This run uses the ASAP7 PDK with modified .lib files. The gates' delay, capacitance and power values were changed, so the results differ from those of the original ASAP7. The other PDK files (.lef, .gds, wire RC) are unchanged.

[config.mk]
export PLATFORM = asap7
export DESIGN_NAME = dpmem_burst_reader
export DESIGN_NICKNAME = d
export VERILOG_FILES = /design/src/rtl/dpmem_burst_reader_pkg.sv /design/src/rtl/dpmem_skid2.sv /design/src/rtl/dpmem_burst_reader.sv
export SDC_FILE = /design/constraint.sdc
export NUM_CORES = 1
export LEC_CHECK = 0
export CAP_MARGIN = 20
export CORE_ASPECT_RATIO = 0.75
export CORE_MARGIN = 3
export CORE_UTILIZATION = 35
export CORNER = WC
export CTS_CLUSTER_DIAMETER = 10
export CTS_CLUSTER_SIZE = 30
export DETAILED_ROUTE_END_ITERATION = 6
export DONT_BUFFER_PORTS = 1
export SYNTH_ARGS = -nofsm -noshare
export SYNTH_HDL_FRONTEND = slang
export SYNTH_SLANG_ARGS = --single-unit
export WC_NLDM_LIB_FILES = /design/modified/asap7sc7p5t_AO_RVT_SS_nldm_211120.lib /design/modified/asap7sc7p5t_INVBUF_RVT_SS_nldm_220122.lib /design/modified/asap7sc7p5t_OA_RVT_SS_nldm_211120.lib /design/modified/asap7sc7p5t_SIMPLE_RVT_SS_nldm_211120.lib /design/modified/asap7sc7p5t_SEQ_RVT_SS_nldm_220123.lib
[constraint.sdc]
# times in ps, capacitances in fF
create_clock -name Clk -period 580 [get_ports Clk]
set_clock_uncertainty 10 [all_clocks]
set_input_delay 29 -clock Clk [delete_from_list [all_inputs] [get_ports Clk]]
set_output_delay 29 -clock Clk [all_outputs]
set_load 2 [all_outputs]
[src/rtl/dpmem_burst_reader_pkg.sv]
// Shared defaults and FSM state encoding for the dual-port memory burst reader.
package dpmem_burst_reader_pkg;
  localparam int DEF_WIDTH     = 8;
  localparam int DEF_ADD_WIDTH = 4;

  typedef enum logic [1:0] {
    ST_IDLE  = 2'd0,
    ST_RUN   = 2'd1,
    ST_DRAIN = 2'd2
  } dpmem_state_e;
endpackage

[src/rtl/dpmem_skid2.sv]
// Two-entry FIFO that holds words returned by the memory until the consumer accepts them.
module dpmem_skid2
  import dpmem_burst_reader_pkg::*;
#(
  parameter int WIDTH = DEF_WIDTH
) (
  input  logic             Clk,
  input  logic             Rst,
  input  logic             Wr,
  input  logic [WIDTH-1:0] Wdata,
  input  logic             Pop,
  output logic [1:0]       Count,
  output logic [WIDTH-1:0] Rdata
);
  logic [WIDTH-1:0] mem [2];
  logic             wptr;
  logic             rptr;

  always_ff @(posedge Clk) begin
    if (Rst) begin
      mem[0] <= '0;
      mem[1] <= '0;
      wptr   <= 1'b0;
      rptr   <= 1'b0;
      Count  <= 2'd0;
    end else begin
      if (Wr) begin
        mem[wptr] <= Wdata;
        wptr      <= ~wptr;
      end
      if (Pop) rptr <= ~rptr;
      case ({Wr, Pop})
        2'b10:   Count <= Count + 2'd1;
        2'b01:   Count <= Count - 2'd1;
        default: Count <= Count;
      endcase
    end
  end

  assign Rdata = mem[rptr];
endmodule

[src/rtl/dpmem_burst_reader.sv]
// Reads a burst of Len words from a registered-output memory and streams them out
// with valid/ready flow control, never letting more than two words be in flight.
module dpmem_burst_reader
  import dpmem_burst_reader_pkg::*;
#(
  parameter int WIDTH     = DEF_WIDTH,
  parameter int ADD_WIDTH = DEF_ADD_WIDTH
) (
  input  logic                 Clk,
  input  logic                 Rst,
  input  logic                 Start,
  input  logic [ADD_WIDTH-1:0] StartAdd,
  input  logic [ADD_WIDTH:0]   Len,
  output logic                 Busy,
  output logic                 Done,
  output logic                 Ren,
  output logic [ADD_WIDTH-1:0] Radd,
  input  logic [WIDTH-1:0]     Memout,
  output logic [WIDTH-1:0]     Dataout,
  output logic                 Dvalid,
  input  logic                 Dready,
  output dpmem_state_e         State
);
  dpmem_state_e         state;
  dpmem_state_e         state_nxt;
  logic [ADD_WIDTH-1:0] add_cnt;
  logic [ADD_WIDTH:0]   rem_cnt;
  logic                 pend;
  logic [1:0]           buf_cnt;
  logic [WIDTH-1:0]     buf_data;
  logic [2:0]           outst;
  logic                 start_ok;
  logic                 pop;
  logic                 buf_wr;
  logic                 buf_pop;

  // Stream handshake: a word moves when Dvalid && Dready in the same cycle;
  // Dvalid never depends on Dready and Dataout holds while Dvalid && !Dready.
  assign start_ok = (state == ST_IDLE) && Start && (Len != '0);
  assign outst    = {1'b0, buf_cnt} + {2'b00, pend};
  assign Dvalid   = (outst != 3'd0);
  // The word arriving on Memout is presented directly when the buffer is empty,
  // which gives the two-cycle Start-to-Dvalid latency.
  assign Dataout  = (buf_cnt != 2'd0) ? buf_data : (pend ? Memout : '0);
  assign pop      = Dvalid && Dready;
  assign buf_wr   = pend && !((buf_cnt == 2'd0) && pop);
  assign buf_pop  = pop && (buf_cnt != 2'd0);
  assign Busy     = (state != ST_IDLE);
  assign Radd     = add_cnt;
  assign State    = state;

  always_comb begin
    state_nxt = state;
    Ren       = 1'b0;
    Done      = 1'b0;
    case (state)
      ST_IDLE: begin
        if (start_ok) state_nxt = ST_RUN;
      end
      ST_RUN: begin
        if (outst < 3'd2) begin
          Ren = 1'b1;
          if (rem_cnt == (ADD_WIDTH+1)'(1)) state_nxt = ST_DRAIN;
        end
      end
      ST_DRAIN: begin
        if (pop && (outst == 3'd1)) begin
          Done      = 1'b1;
          state_nxt = ST_IDLE;
        end
      end
      default: state_nxt = ST_IDLE;
    endcase
  end

  always_ff @(posedge Clk) begin
    if (Rst) begin
      state   <= ST_IDLE;
      add_cnt <= '0;
      rem_cnt <= '0;
      pend    <= 1'b0;
    end else begin
      state <= state_nxt;
      pend  <= Ren;
      if (start_ok) begin
        add_cnt <= StartAdd;
        rem_cnt <= Len;
      end else if (Ren) begin
        add_cnt <= add_cnt + ADD_WIDTH'(1);
        rem_cnt <= rem_cnt - (ADD_WIDTH+1)'(1);
      end
    end
  end

  dpmem_skid2 #(.WIDTH(WIDTH)) u_skid (
    .Clk   (Clk),
    .Rst   (Rst),
    .Wr    (buf_wr),
    .Wdata (Memout),
    .Pop   (buf_pop),
    .Count (buf_cnt),
    .Rdata (buf_data)
  );
endmodule
[asap7_excerpts/config.mk]
# From asap7/config.mk (excerpt)
# The design's config.mk overrides what is set with ?=.
export DONT_USE_CELLS          = *x1p*_ASAP7* *xp*_ASAP7*
export DONT_USE_CELLS          += SDF* ICG*
export IO_PLACER_H             ?= M4
export IO_PLACER_V             ?= M5
export PLACE_DENSITY ?= 0.60
export MIN_ROUTING_LAYER       ?= M2
export MIN_CLK_ROUTING_LAYER   ?= M4
export MAX_ROUTING_LAYER       ?= M7
[asap7_excerpts/tech.lef]
# From asap7/lef/asap7_tech_1x_201209.lef (excerpt)
LAYER M1
  TYPE ROUTING ;
  DIRECTION VERTICAL ;
  PITCH 0.036 ;
  WIDTH 0.018 ;
END M1
LAYER M2
  TYPE ROUTING ;
  DIRECTION HORIZONTAL ;
  WIDTH 0.018 ;
  PITCH 0.045 0.036 ;
END M2
LAYER M3
  TYPE ROUTING ;
  DIRECTION VERTICAL ;
  PITCH 0.036 ;
  WIDTH 0.018 ;
END M3
LAYER M4
  TYPE ROUTING ;
  DIRECTION HORIZONTAL ;
  PITCH 0.048 ;
  WIDTH 0.024 ;
END M4
LAYER M5
  TYPE ROUTING ;
  DIRECTION VERTICAL ;
  PITCH 0.048 ;
  WIDTH 0.024 ;
END M5
LAYER M6
  TYPE ROUTING ;
  DIRECTION HORIZONTAL ;
  PITCH 0.064 ;
  WIDTH 0.032 ;
END M6
LAYER M7
  TYPE ROUTING ;
  DIRECTION VERTICAL ;
  PITCH 0.064 ;
  WIDTH 0.032 ;
  TYPE ROUTING ;
  DIRECTION VERTICAL ;
END M7
# From asap7/lef/asap7sc7p5t_28_R_1x_220121a.lef (excerpt)
SITE asap7sc7p5t
  CLASS CORE ;
  SIZE 0.054 BY 0.270 ;
END asap7sc7p5t
[asap7_excerpts/setRC.tcl]
# From asap7/setRC.tcl (excerpt)
# kohm/um and fF/um, for estimates until the routed wires are extracted.
set_layer_rc -layer M2 -resistance 4.62311E-02 -capacitance 1.84542E-01
set_layer_rc -layer M3 -resistance 3.63251E-02 -capacitance 1.53955E-01
set_layer_rc -layer M4 -resistance 2.03083E-02 -capacitance 1.89434E-01
set_layer_rc -layer M5 -resistance 1.93005E-02 -capacitance 1.71593E-01
set_layer_rc -layer M6 -resistance 1.18619E-02 -capacitance 1.76146E-01
set_layer_rc -layer M7 -resistance 1.25311E-02 -capacitance 1.47030E-01
set_wire_rc -signal -resistance 3.23151E-02 -capacitance 1.73323E-01
set_wire_rc -clock -resistance 5.13971E-02 -capacitance 1.44549E-01
[asap7_excerpts/modified/cells.lib]
/* Modified .lib (not the original ASAP7 values) */
/* An excerpt, not the whole library; the values are the modified ones that the flow read. Cells:
   for some kinds of gate, the type with the most instances after synthesis of the first run. It
   also covers part of the worst setup path after layout of the first run. Some of that path's arcs
   have their delay table, with only the index points near the path's slews and loads. Of an arc's
   conditions, only those that set its delay on the path are kept. Further tables are examples, with
   their first few index points only. All files have the units and conditions of the first.
   Everything else is left out. */
/* /design/modified/asap7sc7p5t_AO_RVT_SS_nldm_211120.lib (modified) */
library (asap7sc7p5t_AO_RVT_SS_nldm_211120) {
  delay_model : table_lookup;
  capacitive_load_unit (1,ff);
  leakage_power_unit : "1pW";
  time_unit : "1ps";
  voltage_unit : "1V";
  input_threshold_pct_fall : 50;
  input_threshold_pct_rise : 50;
  nom_voltage : 0.63;
  output_threshold_pct_fall : 50;
  output_threshold_pct_rise : 50;
  slew_lower_threshold_pct_fall : 10;
  slew_lower_threshold_pct_rise : 10;
  slew_upper_threshold_pct_fall : 90;
  slew_upper_threshold_pct_rise : 90;
  lu_table_template (delay_template_7x7_x1) {
    variable_1 : input_net_transition;
    variable_2 : total_output_net_capacitance;
  }
  power_lut_template (power_template_7x7_x1) {
    variable_1 : input_transition_time;
    variable_2 : total_output_net_capacitance;
  }
  cell (AO21x1_ASAP7_75t_R) {
    area : 0.08748;
    leakage_power () {
      value : 861.608;
    }
    pin (Y) {
      direction : output;
      function : "(A1 * A2) + (B)";
      timing () {
        related_pin : "A1";
        timing_sense : positive_unate;
        timing_type : combinational;
        cell_rise (delay_template_7x7_x1) {
          index_1 ("5, 10");
          index_2 ("0.72, 1.44");
          values ( \
            "27.474, 33.3203", \
            "28.88, 34.7297" \
          );
        }
      }
      internal_power () {
        related_pin : "B";
        when : "(!A1 * !A2)";
        rise_power (power_template_7x7_x1) {
          index_1 ("5, 10");
          index_2 ("0.72, 1.44, 2.88");
          values ( \
            "0.0833931, 0.0861288, 0.0882195", \
            "0.0809775, 0.083819, 0.0861072" \
          );
        }
      }
    }
    pin (A1) {
      direction : input;
      capacitance : 0.463055;
      rise_capacitance : 0.463055;
      fall_capacitance : 0.456354;
    }
    pin (A2) {
      direction : input;
      capacitance : 0.475427;
      rise_capacitance : 0.475213;
      fall_capacitance : 0.475427;
    }
    pin (B) {
      direction : input;
      capacitance : 0.476227;
      rise_capacitance : 0.472807;
      fall_capacitance : 0.476227;
    }
  }
}
/* /design/modified/asap7sc7p5t_INVBUF_RVT_SS_nldm_220122.lib (modified) */
library (asap7sc7p5t_INVBUF_RVT_SS_nldm_211120) {
  lu_table_template (delay_template_7x7_x1) {
    variable_1 : input_net_transition;
    variable_2 : total_output_net_capacitance;
  }
  cell (BUFx2_ASAP7_75t_R) {
    area : 0.0729;
    leakage_power () {
      value : 1244.69;
    }
    pin (Y) {
      direction : output;
      function : "A";
    }
    pin (A) {
      direction : input;
      capacitance : 0.541955;
      rise_capacitance : 0.541955;
      fall_capacitance : 0.541821;
    }
  }
  cell (BUFx3_ASAP7_75t_R) {
    area : 0.08748;
    pin (Y) {
      direction : output;
      function : "A";
      timing () {
        related_pin : "A";
        timing_sense : positive_unate;
        timing_type : combinational;
        cell_fall (delay_template_7x7_x1) {
          index_1 ("20, 40, 80");
          index_2 ("1.44, 2.88");
          values ( \
            "45.4305, 50.5492", \
            "55.9292, 61.009", \
            "71.9272, 77.4941" \
          );
        }
      }
    }
    pin (A) {
      direction : input;
      capacitance : 0.628846;
      rise_capacitance : 0.628792;
      fall_capacitance : 0.628846;
    }
  }
  cell (BUFx6f_ASAP7_75t_R) {
    area : 0.1458;
    pin (Y) {
      direction : output;
      function : "A";
      timing () {
        related_pin : "A";
        timing_sense : positive_unate;
        timing_type : combinational;
        cell_fall (delay_template_7x7_x1) {
          index_1 ("40, 80");
          index_2 ("11.52, 23.04, 46.08");
          values ( \
            "67.5154, 82.5543, 111.31", \
            "83.7075, 99.0931, 127.866" \
          );
        }
      }
    }
    pin (A) {
      direction : input;
      capacitance : 1.19759;
      rise_capacitance : 1.19759;
      fall_capacitance : 1.19628;
    }
  }
  cell (INVx1_ASAP7_75t_R) {
    area : 0.04374;
    leakage_power () {
      value : 339.436;
    }
    pin (Y) {
      direction : output;
      function : "!A";
      timing () {
        related_pin : "A";
        timing_sense : negative_unate;
        timing_type : combinational;
        cell_rise (delay_template_7x7_x1) {
          index_1 ("5, 10, 20");
          index_2 ("0.72, 1.44");
          values ( \
            "15.2021, 22.3736", \
            "17.9094, 25.1304", \
            "23.2713, 30.6441" \
          );
        }
      }
    }
    pin (A) {
      direction : input;
      capacitance : 0.74082;
      rise_capacitance : 0.74082;
      fall_capacitance : 0.739983;
    }
  }
}
/* /design/modified/asap7sc7p5t_OA_RVT_SS_nldm_211120.lib (modified) */
library (asap7sc7p5t_OA_RVT_SS_nldm_211120) {
  lu_table_template (delay_template_7x7_x1) {
    variable_1 : input_net_transition;
    variable_2 : total_output_net_capacitance;
  }
  power_lut_template (power_template_7x7_x1) {
    variable_1 : input_transition_time;
    variable_2 : total_output_net_capacitance;
  }
  cell (OA21x2_ASAP7_75t_R) {
    area : 0.10206;
    leakage_power () {
      value : 1172.97;
    }
    pin (Y) {
      direction : output;
      function : "(A1 * B) + (A2 * B)";
      timing () {
        related_pin : "B";
        timing_sense : positive_unate;
        timing_type : combinational;
        when : "(A1 * !A2)";
        cell_rise (delay_template_7x7_x1) {
          index_1 ("20, 40, 80, 160");
          index_2 ("1.44, 2.88");
          values ( \
            "48.2761, 56.2136", \
            "55.0569, 62.9897", \
            "66.365, 74.5291", \
            "82.8309, 91.368" \
          );
        }
      }
      internal_power () {
        related_pin : "B";
        when : "(!A1 * A2)";
        rise_power (power_template_7x7_x1) {
          index_1 ("5, 10, 20");
          index_2 ("1.44, 2.88, 5.76");
          values ( \
            "0.086722, 0.0905316, 0.094081", \
            "0.0855086, 0.0891841, 0.0927946", \
            "0.0834593, 0.0867875, 0.090393" \
          );
        }
      }
    }
    pin (A1) {
      direction : input;
      capacitance : 0.595086;
      rise_capacitance : 0.589664;
      fall_capacitance : 0.595086;
    }
    pin (A2) {
      direction : input;
      capacitance : 0.629792;
      rise_capacitance : 0.629792;
      fall_capacitance : 0.628888;
    }
    pin (B) {
      direction : input;
      capacitance : 0.616665;
      rise_capacitance : 0.616665;
      fall_capacitance : 0.609635;
    }
  }
  cell (OAI21x1_ASAP7_75t_R) {
    area : 0.11664;
    pin (Y) {
      direction : output;
      function : "(!A1 * !A2) + (!B)";
      timing () {
        related_pin : "B";
        timing_sense : negative_unate;
        timing_type : combinational;
        when : "(!A1 * A2)";
        cell_rise (delay_template_7x7_x1) {
          index_1 ("20, 40, 80");
          index_2 ("0.72, 1.44, 2.88");
          values ( \
            "17.984, 22.0549, 28.6451", \
            "23.7395, 29.4251, 38.2264", \
            "30.8624, 38.9175, 51.4382" \
          );
        }
      }
    }
    pin (A1) {
      direction : input;
      capacitance : 1.19276;
      rise_capacitance : 1.19276;
      fall_capacitance : 1.18144;
    }
    pin (A2) {
      direction : input;
      capacitance : 1.01427;
      rise_capacitance : 1.01427;
      fall_capacitance : 1.0121;
    }
    pin (B) {
      direction : input;
      capacitance : 1.35437;
      rise_capacitance : 1.3533;
      fall_capacitance : 1.35437;
    }
  }
}
/* /design/modified/asap7sc7p5t_SIMPLE_RVT_SS_nldm_211120.lib (modified) */
library (asap7sc7p5t_SIMPLE_RVT_SS_nldm_211120) {
  lu_table_template (delay_template_7x7_x1) {
    variable_1 : input_net_transition;
    variable_2 : total_output_net_capacitance;
  }
  cell (AND3x1_ASAP7_75t_R) {
    area : 0.08748;
    leakage_power () {
      value : 1221.32;
    }
    pin (Y) {
      direction : output;
      function : "(A * B * C)";
    }
    pin (A) {
      direction : input;
      capacitance : 0.691322;
      rise_capacitance : 0.689278;
      fall_capacitance : 0.691322;
    }
    pin (B) {
      direction : input;
      capacitance : 0.644028;
      rise_capacitance : 0.644028;
      fall_capacitance : 0.6325;
    }
    pin (C) {
      direction : input;
      capacitance : 0.643032;
      rise_capacitance : 0.643032;
      fall_capacitance : 0.629277;
    }
  }
  cell (AND3x2_ASAP7_75t_R) {
    area : 0.10206;
    pin (Y) {
      direction : output;
      function : "(A * B * C)";
      timing () {
        related_pin : "C";
        timing_sense : positive_unate;
        timing_type : combinational;
        cell_fall (delay_template_7x7_x1) {
          index_1 ("10, 20, 40");
          index_2 ("1.44, 2.88, 5.76");
          values ( \
            "44.9723, 52.1915, 64.6412", \
            "50.9929, 58.2116, 70.6676", \
            "62.2542, 69.4591, 81.9182" \
          );
        }
      }
    }
    pin (A) {
      direction : input;
      capacitance : 0.690566;
      rise_capacitance : 0.690349;
      fall_capacitance : 0.690566;
    }
    pin (B) {
      direction : input;
      capacitance : 0.641947;
      rise_capacitance : 0.641947;
      fall_capacitance : 0.629953;
    }
    pin (C) {
      direction : input;
      capacitance : 0.6832;
      rise_capacitance : 0.6832;
      fall_capacitance : 0.66986;
    }
  }
  cell (NAND2x1_ASAP7_75t_R) {
    area : 0.08748;
    leakage_power () {
      value : 703.731;
    }
    pin (Y) {
      direction : output;
      function : "(!A) + (!B)";
      timing () {
        related_pin : "A";
        timing_sense : negative_unate;
        timing_type : combinational;
        cell_rise (delay_template_7x7_x1) {
          index_1 ("5, 10, 20");
          index_2 ("0.72, 1.44");
          values ( \
            "25.3616, 33.4034", \
            "28.1474, 36.2583", \
            "34.1413, 42.2029" \
          );
        }
      }
    }
    pin (A) {
      direction : input;
      capacitance : 1.01739;
      rise_capacitance : 1.01739;
      fall_capacitance : 0.981662;
    }
    pin (B) {
      direction : input;
      capacitance : 1.01689;
      rise_capacitance : 1.01679;
      fall_capacitance : 1.01689;
    }
  }
  cell (NOR2x1_ASAP7_75t_R) {
    area : 0.08748;
    leakage_power () {
      value : 689.79;
    }
    pin (Y) {
      direction : output;
      function : "(!A * !B)";
      timing () {
        related_pin : "A";
        timing_sense : negative_unate;
        timing_type : combinational;
        cell_rise (delay_template_7x7_x1) {
          index_1 ("5, 10");
          index_2 ("0.72, 1.44");
          values ( \
            "24.5427, 32.7268", \
            "27.4152, 35.6601" \
          );
        }
      }
    }
    pin (A) {
      direction : input;
      capacitance : 1.16585;
      rise_capacitance : 1.13223;
      fall_capacitance : 1.16585;
    }
    pin (B) {
      direction : input;
      capacitance : 1.18501;
      rise_capacitance : 1.18501;
      fall_capacitance : 1.18287;
    }
  }
  cell (OR4x1_ASAP7_75t_R) {
    area : 0.10206;
    leakage_power () {
      value : 681.747;
    }
    pin (Y) {
      direction : output;
      function : "(A) + (B) + (C) + (D)";
      timing () {
        related_pin : "C";
        timing_sense : positive_unate;
        timing_type : combinational;
        cell_fall (delay_template_7x7_x1) {
          index_1 ("20, 40");
          index_2 ("1.44, 2.88, 5.76");
          values ( \
            "88.4103, 102.144, 124.885", \
            "93.1053, 106.856, 129.575" \
          );
        }
      }
    }
    pin (A) {
      direction : input;
      capacitance : 0.537368;
      rise_capacitance : 0.537368;
      fall_capacitance : 0.534635;
    }
    pin (B) {
      direction : input;
      capacitance : 0.494584;
      rise_capacitance : 0.488377;
      fall_capacitance : 0.494584;
    }
    pin (C) {
      direction : input;
      capacitance : 0.490677;
      rise_capacitance : 0.483009;
      fall_capacitance : 0.490677;
    }
    pin (D) {
      direction : input;
      capacitance : 0.509198;
      rise_capacitance : 0.499832;
      fall_capacitance : 0.509198;
    }
  }
  cell (XNOR2x2_ASAP7_75t_R) {
    area : 0.16038;
    leakage_power () {
      value : 1508.78;
    }
    pin (Y) {
      direction : output;
      function : "(A * B) + (!A * !B)";
      timing () {
        related_pin : "A";
        timing_sense : positive_unate;
        timing_type : combinational;
        when : "B";
        cell_rise (delay_template_7x7_x1) {
          index_1 ("5, 10, 20");
          index_2 ("1.44, 2.88, 5.76");
          values ( \
            "40.6046, 48.0982, 61.0459", \
            "42.2898, 49.786, 62.7349", \
            "45.611, 53.0935, 66.0464" \
          );
        }
      }
    }
    pin (A) {
      direction : input;
      capacitance : 1.18187;
      rise_capacitance : 1.1808;
      fall_capacitance : 1.18187;
    }
    pin (B) {
      direction : input;
      capacitance : 1.12502;
      rise_capacitance : 1.12502;
      fall_capacitance : 1.01348;
    }
  }
}
/* /design/modified/asap7sc7p5t_SEQ_RVT_SS_nldm_220123.lib (modified) */
library (asap7sc7p5t_SEQ_RVT_SS_nldm_220123) {
  lu_table_template (delay_template_7x7) {
    variable_1 : input_net_transition;
    variable_2 : total_output_net_capacitance;
  }
  power_lut_template (passive_power_template_7x1) {
    variable_1 : input_transition_time;
  }
  cell (DFFHQNx1_ASAP7_75t_R) {
    area : 0.2916;
    leakage_power () {
      value : 2864.9;
    }
    pin (QN) {
      direction : output;
      function : "IQN";
      timing () {
        related_pin : "CLK";
        timing_sense : non_unate;
        timing_type : rising_edge;
        cell_fall (delay_template_7x7) {
          index_1 ("40, 80, 160");
          index_2 ("0.72, 1.44, 2.88");
          values ( \
            "100.696, 110.988, 127.213", \
            "113.889, 124.17, 140.388", \
            "132.337, 142.625, 158.887" \
          );
        }
      }
    }
    pin (CLK) {
      direction : input;
      capacitance : 0.433239;
      rise_capacitance : 0.43317;
      fall_capacitance : 0.433239;
      internal_power () {
        when : "(!D * !QN)";
        fall_power (passive_power_template_7x1) {
          index_1 ("5, 10, 20");
          values ( \
            "0.34299, 0.341391, 0.338278" \
          );
        }
      }
    }
    pin (D) {
      direction : input;
      capacitance : 0.508984;
      rise_capacitance : 0.508984;
      fall_capacitance : 0.503097;
    }
    ff (IQN,IQNN) {
      clocked_on : "CLK";
      next_state : "!D";
    }
  }
}
(results with the modified .lib)
* After elaboration in Yosys (flattened, before gate mapping) *
Memory sizes are Yosys's and may differ from the RTL's. A register that Yosys moved wholly into a read port is not among the register bits.
Index checks and enable logic that the tools add are counted.

storage, ports and cells
  flip-flop bits (word level) = 16
  memory bits (writable) = 16
  input bits = 21
  memories kept = 1

cells by class
  add/subtract/negate cells = 5
  order comparisons = 1
  equality and inequality tests = 10
  mux-type cells = 26
  bitwise logic cells = 2
  reductions and logical operators = 18

memories
  memory      depth  width  read ports  clocked after memory_dff  write ports  RTL line           source
  u_skid.mem  2      8      1           1                         2            dpmem_skid2.sv:15  logic [WIDTH-1:0] mem [2];

operator list
  cell                                                                   count
  8-bit two-way mux                                                      3
  1-bit two-way mux                                                      13
  5-bit two-way mux                                                      2
  2-bit two-way mux                                                      4
  4-bit two-way mux                                                      2
  2-bit inequality test (second input constant)                          4
  2-bit nonzero test                                                     4
  8-bit OR reduction                                                     1
  1-bit logical AND                                                      7
  2-bit case mux with 3 select lines                                     1
  5-bit by 1-bit == test with 1-bit output (second input constant)       1
  5-bit nonzero test                                                     1
  5-bit by 1-bit subtractor with 5-bit output (second input constant)    1
  4-bit by 1-bit adder with 4-bit output (second input constant)         1
  2-bit by 1-bit == test with 1-bit output (second input constant)       2
  2-bit == test (second input constant)                                  2
  2-bit logical NOT                                                      2
  2-bit case mux with 2 select lines                                     1
  4-bit AND reduction                                                    1
  2-bit by 1-bit adder with 3-bit output                                 1
  3-bit by 1-bit == test with 1-bit output (second input constant)       1
  3-bit by 2-bit < comparator with 1-bit output (second input constant)  1
  3-bit nonzero test                                                     1
  2-bit by 1-bit adder with 2-bit output (second input constant)         1
  3 further kinds                                                        4

* Depth between registers and ports, before layout *
Gate-level depths: netlist of the first run.

  depth after elaboration = 11
  depth in mapped cells = 7
  depth with buffers taken out = 5

* Hierarchy *
From an unflattened synthesis of the first run, not the netlist that was laid out.

second synthesis, totals
  cells, all modules = 215
  area total of the unflattened synthesis = 26.725 um^2

by module, submodules not included
  module              instances  cells an instance  area each (um^2)  sequential area each (um^2)
  dpmem_skid2         1          104                13.764            6.124
  dpmem_burst_reader  1          111                12.962            3.499

* Least setup slack after synthesis of the first run *
No wires, ideal clock.

  kind = flip-flop to flip-flop
  start = reg u_skid.Count[0]
  end = mem u_skid.mem[1][4] (netlist bit)
  library setup time = 36.7 ps
  arrival time = 515.0 ps
  required time = 533.3 ps
  path slack = 18.3 ps
  stages on the path, launching flop included = 8
  buffers on the path = 3
  path through = DFFHQNx1 BUFx12f AND3x2 OR4x1 BUFx6f BUFx12f OAI21x1 OA21x2

RTL lines
  item                    RTL line           source
  from (decl)             dpmem_skid2.sv:12  output logic [1:0] Count,
  from (signal assigned)  dpmem_skid2.sv:33  2'b10: Count <= Count + 2'd1;
  from (signal assigned)  dpmem_skid2.sv:34  2'b01: Count <= Count - 2'd1;
  from (signal assigned)  dpmem_skid2.sv:35  default: Count <= Count;
  to (decl)               dpmem_skid2.sv:15

* Use of the excerpt's cells after synthesis of the first run *
cells by type
  library cell      count  area of all instances (um^2)
  DFFHQNx1          33     9.623
  INVx1             20     0.875
  AO21x1            19     1.662
  OA21x2            18     1.837
  AND3x1            14     1.225
  OAI21x1           11     1.283
  NOR2x1            9      0.787
  BUFx2             8      0.583
  NAND2x1           6      0.525
  OR4x1             5      0.510
  BUFx6f            4      0.583
  XNOR2x2           3      0.481
  BUFx3             3      0.262
  AND3x2            2      0.204
  other types (19)  53     6.342
  total             208    26.783

* Worst setup path after layout of the first run, arc by arc *
Loads are pin plus wire capacitance. Wire resistance can move a delay away from a plain table lookup.

launch
  kind = flip-flop to flip-flop
  clock arrival at the launching flip-flop = 121.2 ps

arc by arc
  library cell  timing arc  transitions  wire delay to the input (ps)  input transition (ps)  load (fF)  cell delay (ps)  arrival at the output (ps)
  DFFHQNx1      CLK->QN     rise->fall   0.0                           71.0                   1.62       123.2            244.4
  BUFx3         A->Y        fall->fall   0.2                           52.4                   2.59       64.9             309.5
  BUFx3         A->Y        fall->fall   0.4                           26.6                   1.50       49.1             359.0
  AND3x2        C->Y        fall->fall   0.1                           19.4                   1.94       53.1             412.2
  OR4x1         C->Y        fall->fall   0.2                           29.8                   1.93       95.3             507.6
  BUFx6f        A->Y        fall->fall   0.2                           49.8                   12.38      72.1             579.9
  OAI21x1       B->Y        fall->rise   1.3                           44.6                   0.75       24.8             605.9
  OA21x2        B->Y        rise->rise   0.1                           57.7                   0.67       55.8             661.7

at the end point
  arrival time = 661.8 ps
  required time = 665.2 ps
  path slack = 3.4 ps

(results with the modified .lib)
==> flow_metrics.py, run 1 <==
metrics = {
    "floorplanning": {
        "die_w_um": 16.1,
        "initial_core_util": 0.366,
        "die_area_um2": 219,
        "dieHeight_um": 13.6,
        "io-pin-count": 39,
        "num_rows": 27,
        "core_area_um2": 73.2,
    },
    "logic_synthesis": {
        "ys_async_sr_fraction": 0,
        "synth_ff_type": "DFFHQNx1",
        "yosysTopAreaCell": "DFFHQNx1",
        "synth_top_area_frac": 0.359,
        "synth_area_um2": 26.8,
        "netlist_top_cells_count": "DFFHQNx1 (33), INVx1 (20), AO21x1 (19)",
        "synth_cell_type_count": 33,
        "yosysMostFrequentCell": "DFFHQNx1",
        "netlist_instances": 208,
        "synth-seq-area-share": 0.359,
        "syn_avg_cell_area_um2": 0.129,
        "syn-num-nets": 229,
        "ys.warnings.count": 1,
        "yosys_register_bits": 33,
        "synth.area.top_cells": "DFFHQNx1 (36%), OA21x2 (6.9%), AO21x1 (6.2%), AO22x1 (4.9%), OAI21x1 (4.8%)",
    },
    "timing": {
        "postLayoutSetupSlackWorst_ps": 3.42,
        "final-hold-violation-count": 0,
        "hold_slack_ps": 5.81,
        "fmax_mhz": 1730,
        "rsz0062_at_grt": "yes",
        "tns_ps": 0,
        "relSlewSlack": 0.471,
        "worst_pin_slew_ps": 169,
        "timing.final.crit_share": 0.994,
        "min_period_ps": 577,
        "slew_viol_final": 0,
        "setup_viol": 0,
    },
    "worst_setup_path": {
        "critPathSlowestCell": "DFFHQNx1",
        "worstPathArrival_ps": 662,
        "worstSetupPathType": "flip-flop to flip-flop",
        "crit_buf_inv": 3,
        "cp_common_cell": "BUFx3",
        "start_kind": "flip-flop",
        "required_ps": 665,
        "worst-path-max-fanout": 8,
        "cp_cell_sequence": "BUFx3 -> BUFx3 -> AND3x2 -> OR4x1 -> BUFx6f -> OAI21x1 -> OA21x2",
        "cpPeakStageDelay_ps": 123,
        "critical_path.top_delay_family": "buffers and inverters",
        "cp-end-kind": "flip-flop",
    },
    "status": {
        "status": "finished, final reports clean",
    },
    "detailed_routing": {
        "wl_per_cell_um": 2.06,
        "drtIter0Drc": 36,
        "vias": 2111,
        "vias_per_cell": 6.46,
        "ant_nets": 0,
        "dr.pass1.iters": 4,
        "drc_errors": 0,
        "drt-total-wl_um": 674,
    },
    "cells_and_area": {
        "area_delta_synth_final_pct": 23.1,
        "multi_input_area_um2": 14.3,
        "nNetsFinal": 294,
        "drive_gt1_frac": 0.484,
        "antenna_cells": 0,
        "postLayoutCellArea_um2": 33.0,
        "seqCellArea_um2": 9.65,
        "filler_cell_count": 369,
    },
    "clock_tree": {
        "clk_pin_slew_worst_paths_ps": 71,
        "clk_latency_ps": 122,
        "numClockSinks": 33,
        "root_buffer": "BUFx2",
        "htree_num_levels": 2,
        "cts_buffer_depth": 2,
        "cts_made_buffers": 5,
        "cts_tree": "done",
    },
    "power": {
        "p_per_area_nw_per_um2": 3320,
        "peakVddDrop_mv": 0.820,
        "p_leak_nw": 284,
        "p_total_w": 0.000109,
    },
    "grt": {
        "grt.total_usage": 0.0364,
        "gr-total-overflow": 0,
        "grt_pass1_wl_mm": 1.02,
        "grt_max_degree": 17,
        "grt_pass1_vias": 2017,
    },
    "place": {
        "io_buffers": 0,
        "placed_cell_area_um2": 27.3,
        "finalWeightedCongestion": 0.531,
        "dpl_worst_slack_ps": 54.7,
        "dpl.hpwl_um": 458,
    },
    "hold_path": {
        "hp-class": "input port to flip-flop",
    },
    "job": {
        "max_cap_viol_count": 0,
    },
}
==> layout make-up <==
type,count,share of cell area
Clock buffer,7,0.0186
Tap cell,54,0.0478
Multi-Input combinational cell,135,0.434
Timing Repair Buffer,75,0.173
Inverter,23,0.0336
Sequential cell,33,0.293
==> what timing repair did <==
| item | CTS | global route |
|---|---|---|
| resized for setup | 10 | 8 |
| hold buffers | 53 | 1 |
| pin swaps | 1 | 3 |
| endpoints found under the setup margin | 11 | 26 |
| setup buffers | 4 | 3 |
| hold endpoints to repair | 32 | 2 |
| gates cloned | 0 | 2 |
==> layout by cell type, fill, tap and decap left out, types with 2 or more instances in the layout <==
cell type  netlist  final
AND2x2           9      8
AND2x4           0      2
AND3x1          14     13
AND3x2           2      3
AND4x1           4      3
AO21x1          19     19
AO22x1          10     10
AO32x1           4      4
AOI21x1          5      5
BUFx2            8     72
BUFx3            3      7
BUFx6f           4      2
DFFHQNx1        33     31
DFFHQNx2         0      2
INVx1           20     19
INVx3            2      3
NAND2x1          6      5
NAND2x2          1      2
NOR2x1           9      9
OA211x2          2      2
OA21x2          18     18
OAI21x1         11     11
OR3x1            2      2
OR4x1            5      5
OR5x1            3      3
XNOR2x2          3      3
XOR2x2           2      2
==> routing by layer <==
layer,vias to the layer above,GRT usage,wire (µm)
M7,-,0,0
M5,0,0.0225,61
M6,0,0,0
M2,1117,0.0737,269
M4,33,0.0196,64
M1,856,-,-
M3,105,0.0636,278
==> worst paths after layout <==
kind | from | endpoint | slack [ps] | cells after the start
hold / removal | Rst | u_skid.mem[1][5] | 6 | 4
setup / recovery | u_skid.Count[1] | u_skid.mem[1][6] | 3 | 7
setup reg to reg | u_skid.Count[1] | u_skid.mem[1][6] | 3 | 7
hold reg to reg | u_skid.mem[0][0] | u_skid.mem[0][0] | 118 | 2
==> cell families after synthesis <==
| group | after synthesis | synth area share |
|---|---|---|
| compound gates | 72 | 0.295 |
| simple gates | 57 | 0.198 |
| buf+inv | 41 | 0.118 |
| flops | 33 | 0.359 |
| xor+xnor | 5 | 0.0299 |
==> report_power, final <==
group / switching, W / internal (W)
registers: 0.00000338 / 0.0000437
logic: 0.0000151 / 0.0000166
clock network: 0.0000174 / 0.0000129
==> sequential cells by signal, indices dropped and copies added, names as in the netlist, named ones only <==
| signal | count |
|---|---|
| Radd | 4 |
| State | 2 |
| pend | 1 |
| rem_cnt | 5 |
| u_skid.Count | 2 |
| u_skid.mem | 16 |
| u_skid.rptr | 1 |
| u_skid.wptr | 1 |
==> through the flow <==
| step | cells | util |
|---|---|---|
| finish | 327 | 0.450 |
| global route | 327 | 0.450 |
| CTS | 321 | 0.442 |
| detailed placement | 257 | 0.373 |
| global placement | 257 | 0.373 |
| floorplan | 208 | - |
==> worst reg2reg max path, delay by kind of cell (launching register included) <==
kind | cells | stage delay (ps)
AND/OR/NAND/NOR | 2 | 149
flip-flops | 1 | 123
buffers and inverters | 3 | 187
AO/OA/AOI/OAI | 2 | 82
Power figures use the tool's default switching activity.
==> inputs of run 2 (changes only) <==
CTS_BUF_LIST = BUFx8_ASAP7_75t_R   (was not set)
(results with the modified .lib)
==> run 2 against run 1 <==
Effect of this change: wire length decreased by 3.7%; worst hold slack got worse by 3.5 ps; non-clock buffer count fell by 17; register-to-register slack improved by 8 ps; worst setup slack better by 8.0 ps; largest power group unchanged; global-route usage barely moved; die area unchanged; clock-buffer cell count shrank 1; sequential cell count did not move.
==> flow_metrics.py, run 2 (synthesis results as in run 1) <==
metrics = {
    "status": {
        "status": "finished, final reports clean",
    },
    "detailed_routing": {
        "dr.pass1.iters": 3,
        "vias_per_cell": 6.61,
        "wl_per_cell_um": 2.10,
        "drt-total-wl_um": 649,
        "vias": 2044,
        "ant_nets": 0,
        "drtIter0Drc": 23,
        "drc_errors": 0,
    },
    "power": {
        "internal_power_w": 0.0000866,
        "peakVddDrop_mv": 1.10,
        "p_total_w": 0.000123,
        "p_leak_nw": 275,
        "switching_share": 0.293,
        "p_per_area_nw_per_um2": 3850,
        "p_comb_frac": 0.239,
        "pwr-share-seq": 0.384,
        "clkPwrFrac": 0.376,
        "power.switching_w": 0.0000359,
    },
    "timing": {
        "rsz0062_at_grt": "no",
        "slew_viol_final": 0,
        "timing.final.crit_share": 0.980,
        "final-hold-violation-count": 0,
        "worst_pin_slew_ps": 182,
        "setup_viol": 0,
        "relSlewSlack": 0.430,
        "tns_ps": 0,
        "min_period_ps": 569,
        "fmax_mhz": 1760,
        "postLayoutSetupSlackWorst_ps": 11.4,
    },
    "worst_setup_path": {
        "cp_cell_sequence": "AND3x2 -> NAND2x2 -> AND2x2 -> AO33x2 -> BUFx2",
        "worstSetupStartpoint": "State[1]",
        "crit_buf_inv": 1,
        "r2r-end": "rem_cnt[3]",
        "critical_path.top_delay_family": "simple AND/OR/NAND/NOR gates",
        "path_depth": 5,
        "required_ps": 673,
        "worstPathArrival_ps": 661,
        "cpPeakStageDelay_ps": 155,
        "worst-path-max-fanout": 7,
        "cp-end-kind": "flip-flop",
        "worstSetupPathType": "flip-flop to flip-flop",
        "r2r_slack_ps": 11,
        "worstSetupEndpoint": "rem_cnt[3]",
        "critPathSlowestCell": "DFFHQNx1",
        "r2r-start": "State[1]",
        "r2r_cells": 5,
        "start_kind": "flip-flop",
    },
    "cells_and_area": {
        "area_delta_synth_final_pct": 19.2,
        "drive_gt1_frac": 0.431,
        "regMostFlops": "u_skid.mem",
        "largest_reg_flops": 16,
        "nNetsFinal": 276,
        "final_common_cell": "BUFx2",
        "final_cell_mix": "BUFx2 (54), DFFHQNx1 (32), INVx1 (20), AO21x1 (19), OA21x2 (18)",
        "antenna_cells": 0,
    },
    "floorplanning": {
        "core_area_um2": 73.2,
        "num_rows": 27,
        "die_area_um2": 219,
        "die_w_um": 16.1,
        "initial_core_util": 0.366,
        "dieHeight_um": 13.6,
        "io-pin-count": 39,
    },
    "clock_tree": {
        "cts_setup_buffers": 0,
        "clk_latency_ps": 105,
        "clk_pin_slew_worst_paths_ps": 31,
        "cts_tree": "done",
        "numClockSinks": 33,
        "cts_made_buffers": 5,
        "cts_buffer_depth": 2,
        "root_buffer": "BUFx8",
        "htree_num_levels": 2,
    },
    "grt": {
        "grt_max_degree": 17,
        "grt.total_usage": 0.0359,
        "gr-total-overflow": 0,
        "grt_pass1_wl_um": 996,
        "grt_pass1_vias": 1970,
    },
    "place": {
        "dpl_worst_slack_ps": 54.7,
        "finalWeightedCongestion": 0.531,
        "dpl.hpwl_um": 458,
        "io_buffers": 0,
    },
    "hold_path": {
        "hp-class": "input port to flip-flop",
    },
    "job": {
        "max_cap_viol_count": 0,
    },
}
-- run 2: cell types whose count changed in the layout (fill, tap and decap cells not counted), sizes merged --
cell / before / now
BUF: 82 / 64
AND2: 10 / 9
INV: 23 / 24
-- run 2: through the flow --
stage / hold slack, ps / std cells / utilization / cell area [µm²]
after floorplan: 30.4 / 208 / - / 26.8
after CTS: 0.761 / 308 / 0.433 / 31.7
after global placement: 13.3 / 257 / 0.373 / 27.3
after detailed placement: 13.2 / 257 / 0.373 / 27.3
final: 2.34 / 309 / 0.436 / 31.9
after global routing: 0.267 / 309 / 0.436 / 31.9
-- run 2: worst min-delay path: cells and delay by family --
family / cells / cell delay, ps
buffers and inverters: 2 / 76
AO/OA/AOI/OAI: 1 / 40
-- run 2: power by group through the flow --
stage / registers [W] / clock network, W / logic, W
floorplan: 0.0000478 / 0 / 0.0000234
global route: 0.0000474 / 0.0000487 / 0.0000310
finish: 0.0000472 / 0.0000462 / 0.0000294
global placement: 0.0000487 / 0 / 0.0000238
detailed placement: 0.0000486 / 0 / 0.0000237
CTS: 0.0000471 / 0.0000467 / 0.0000291
-- run 2: repair_timing --
action,CTS,global route
resized for setup,6,4
setup endpoints to repair,8,15
hold buffers,44,1
endpoints found under the hold margin,30,1
-- run 2: worst min path at each step --
stage               cells past startpoint        start  slack, ps          endpoint
floorplan                               1    Memout[0]         30  u_skid.mem[0][0]
global placement                        1          Rst         13          State[0]
detailed placement                      1          Rst         13          State[0]
CTS                                     3  StartAdd[3]        0.8           Radd[3]
global route                            3  StartAdd[3]        0.3           Radd[3]
finish                                  3  StartAdd[3]          2           Radd[3]
-- run 2: metal layers --
layer,routed length (µm),part of all wire,global-route usage
M3,275,0.42,0.0640
M2,249,0.38,0.0709
M6,0,0,0
M4,65,0.10,0.0218
M7,0,0,0
M5,59,0.091,0.0204
-- run 2: cell type report --
class	count	area, µm²
Timing Repair Buffer	58	4.43
Clock inverter	1	0.0437
Clock buffer	6	1.05
Multi-Input combinational cell	134	14.1
Fill cell	374	41.3
Tap cell	54	1.57
Inverter	23	1.09
Sequential cell	33	9.64
==> inputs of run 3 (changes only) <==
CORE_MARGIN = 1   (was 3)
(results with the modified .lib)
==> run 3 against run 2 <==
Effect of this change: maximum frequency up 1.7%; cell count up 2.3%; die area down 47%; first-iteration DRC count up 65%; core utilization up 0.70 points; wire length down 15%; worst hold slack worse by 0.46 ps; via count down 0.64%; combinational power up 1%; largest cell class unchanged.
==> flow_metrics.py, run 3 (synthesis results as in run 1) <==
metrics = {
    "status": {
        "status": "finished, final reports clean",
    },
    "grt": {
        "grt_max_degree": 17,
        "grt_pass1_wl_um": 893,
        "grt.total_usage": 0.0607,
        "grt_pass1_vias": 1884,
        "gr-total-overflow": 0,
    },
    "floorplanning": {
        "core_area_um2": 73.2,
        "die_area_um2": 116,
        "initial_core_util": 0.366,
        "die_w_um": 12.1,
        "dieHeight_um": 9.58,
        "io-pin-count": 39,
        "num_rows": 27,
    },
    "detailed_routing": {
        "wl_m4_um": 48,
        "wl_per_cell_um": 1.75,
        "wl_m2_um": 241,
        "vias_per_cell": 6.43,
        "drtIter0Drc": 38,
        "ant_nets": 0,
        "dr_wl_m3_um": 231,
        "drt-total-wl_um": 554,
        "drc_errors": 0,
        "vias": 2031,
        "top_layer_used": "M5",
        "dr.pass1.iters": 2,
    },
    "worst_setup_path": {
        "cp_cell_sequence": "BUFx2 -> XOR2x2 -> AND4x1",
        "worst-path-max-fanout": 7,
        "crit_buf_inv": 1,
        "start_kind": "flip-flop",
        "worstPathArrival_ps": 520,
        "critical_path.top_delay_family": "flip-flops",
        "critPathSlowestCell": "DFFHQNx2",
        "worstSetupPathType": "flip-flop to primary output",
        "cpPeakStageDelay_ps": 155,
        "r2r_slack_ps": 28,
        "cp-end-kind": "primary output",
        "required_ps": 541,
    },
    "place": {
        "placed_cell_area_um2": 27.5,
        "finalWeightedCongestion": 0.536,
        "dpl.hpwl_um": 387,
        "io_buffers": 0,
    },
    "timing": {
        "final-hold-violation-count": 0,
        "rsz0062_at_grt": "no",
        "tns_ps": 0,
        "fmax_mhz": 1790,
        "slew_viol_final": 0,
        "relSlewSlack": 0.406,
        "timing.final.crit_share": 0.964,
        "min_period_ps": 559,
        "worst_pin_slew_ps": 190,
        "setup_viol": 0,
    },
    "hold_path": {
        "hp-class": "input port to flip-flop",
    },
    "cells_and_area": {
        "final_common_cell": "BUFx2",
        "regMostFlops": "u_skid.mem",
        "drive_gt1_frac": 0.450,
        "final_cell_mix": "BUFx2 (58), DFFHQNx1 (32), INVx1 (20), AO21x1 (19), OA21x2 (18)",
        "nNetsFinal": 282,
        "antenna_cells": 0,
        "area_delta_synth_final_pct": 21.1,
        "postLayoutCellArea_um2": 32.4,
        "largest_reg_flops": 16,
    },
    "clock_tree": {
        "cts_tree": "done",
        "root_buffer": "BUFx8",
        "cts_buffer_depth": 2,
        "clk_latency_ps": 105,
        "cts_made_buffers": 5,
        "htree_num_levels": 2,
        "clk_pin_slew_worst_paths_ps": 33,
        "numClockSinks": 33,
    },
    "power": {
        "peakVddDrop_mv": 1.35,
        "p_total_w": 0.000121,
        "p_per_area_nw_per_um2": 3740,
        "p_leak_nw": 279,
    },
    "job": {
        "max_cap_viol_count": 0,
    },
}
[run 3: final timing paths]
check,from,endpoint,cells after the start
worst min register to register,Radd[1],Radd[1],1
worst max register to register,u_skid.Count[1],Radd[0],7
worst min-delay path,Memout[6],u_skid.mem[0][6],3
worst max-delay path,pend,Done,3
[run 3: final cells by class]
| type | count | area (µm²) |
|---|---|---|
| Fill cell | 348 | 40.8 |
| Multi-Input combinational cell | 134 | 14.1 |
| Clock buffer | 5 | 0.875 |
| Inverter | 23 | 1.08 |
| Clock inverter | 3 | 0.190 |
| Tap cell | 54 | 1.57 |
| Timing Repair Buffer | 64 | 4.93 |
| Sequential cell | 33 | 9.64 |
[run 3: layer usage]
metal	track usage	vias up
M5	0.0246	0
M2	0.141	1054
M7	0	-
M6	0	0
M3	0.106	117
M4	0.0262	28
M1	-	832
[run 3: power by group]
group          switching [W]  total [W]  internal (W)
registers         0.00000331  0.0000471     0.0000437
clock network      0.0000197  0.0000445     0.0000248
logic              0.0000144  0.0000298     0.0000152
[run 3: stage by stage]
| step | setup slack [ps] | util | instances | hold WS (ps) |
|---|---|---|---|---|
| global placement | 67.5 | 0.376 | 259 | 9.93 |
| finish | 21.1 | 0.443 | 316 | 1.88 |
| detailed placement | 58.8 | 0.376 | 259 | 11.4 |
| CTS | 4.13 | 0.439 | 314 | 0.240 |
| floorplan | 18.3 | - | 208 | 30.4 |
| global route | 2.39 | 0.443 | 316 | 2.93 |
[run 3: timing repair]
item	CTS	global route
endpoints found under the hold margin	31	0
gates resized for setup	3	6
endpoints found under the setup margin	8	11
pin swaps	0	1
gates cloned	0	0
setup buffers	3	2
hold buffers	44	0
[run 3: tightest hold or removal path, cell delays in order]
cell	delay (ps)
BUFx2	35
BUFx2	45
AO22x1	36
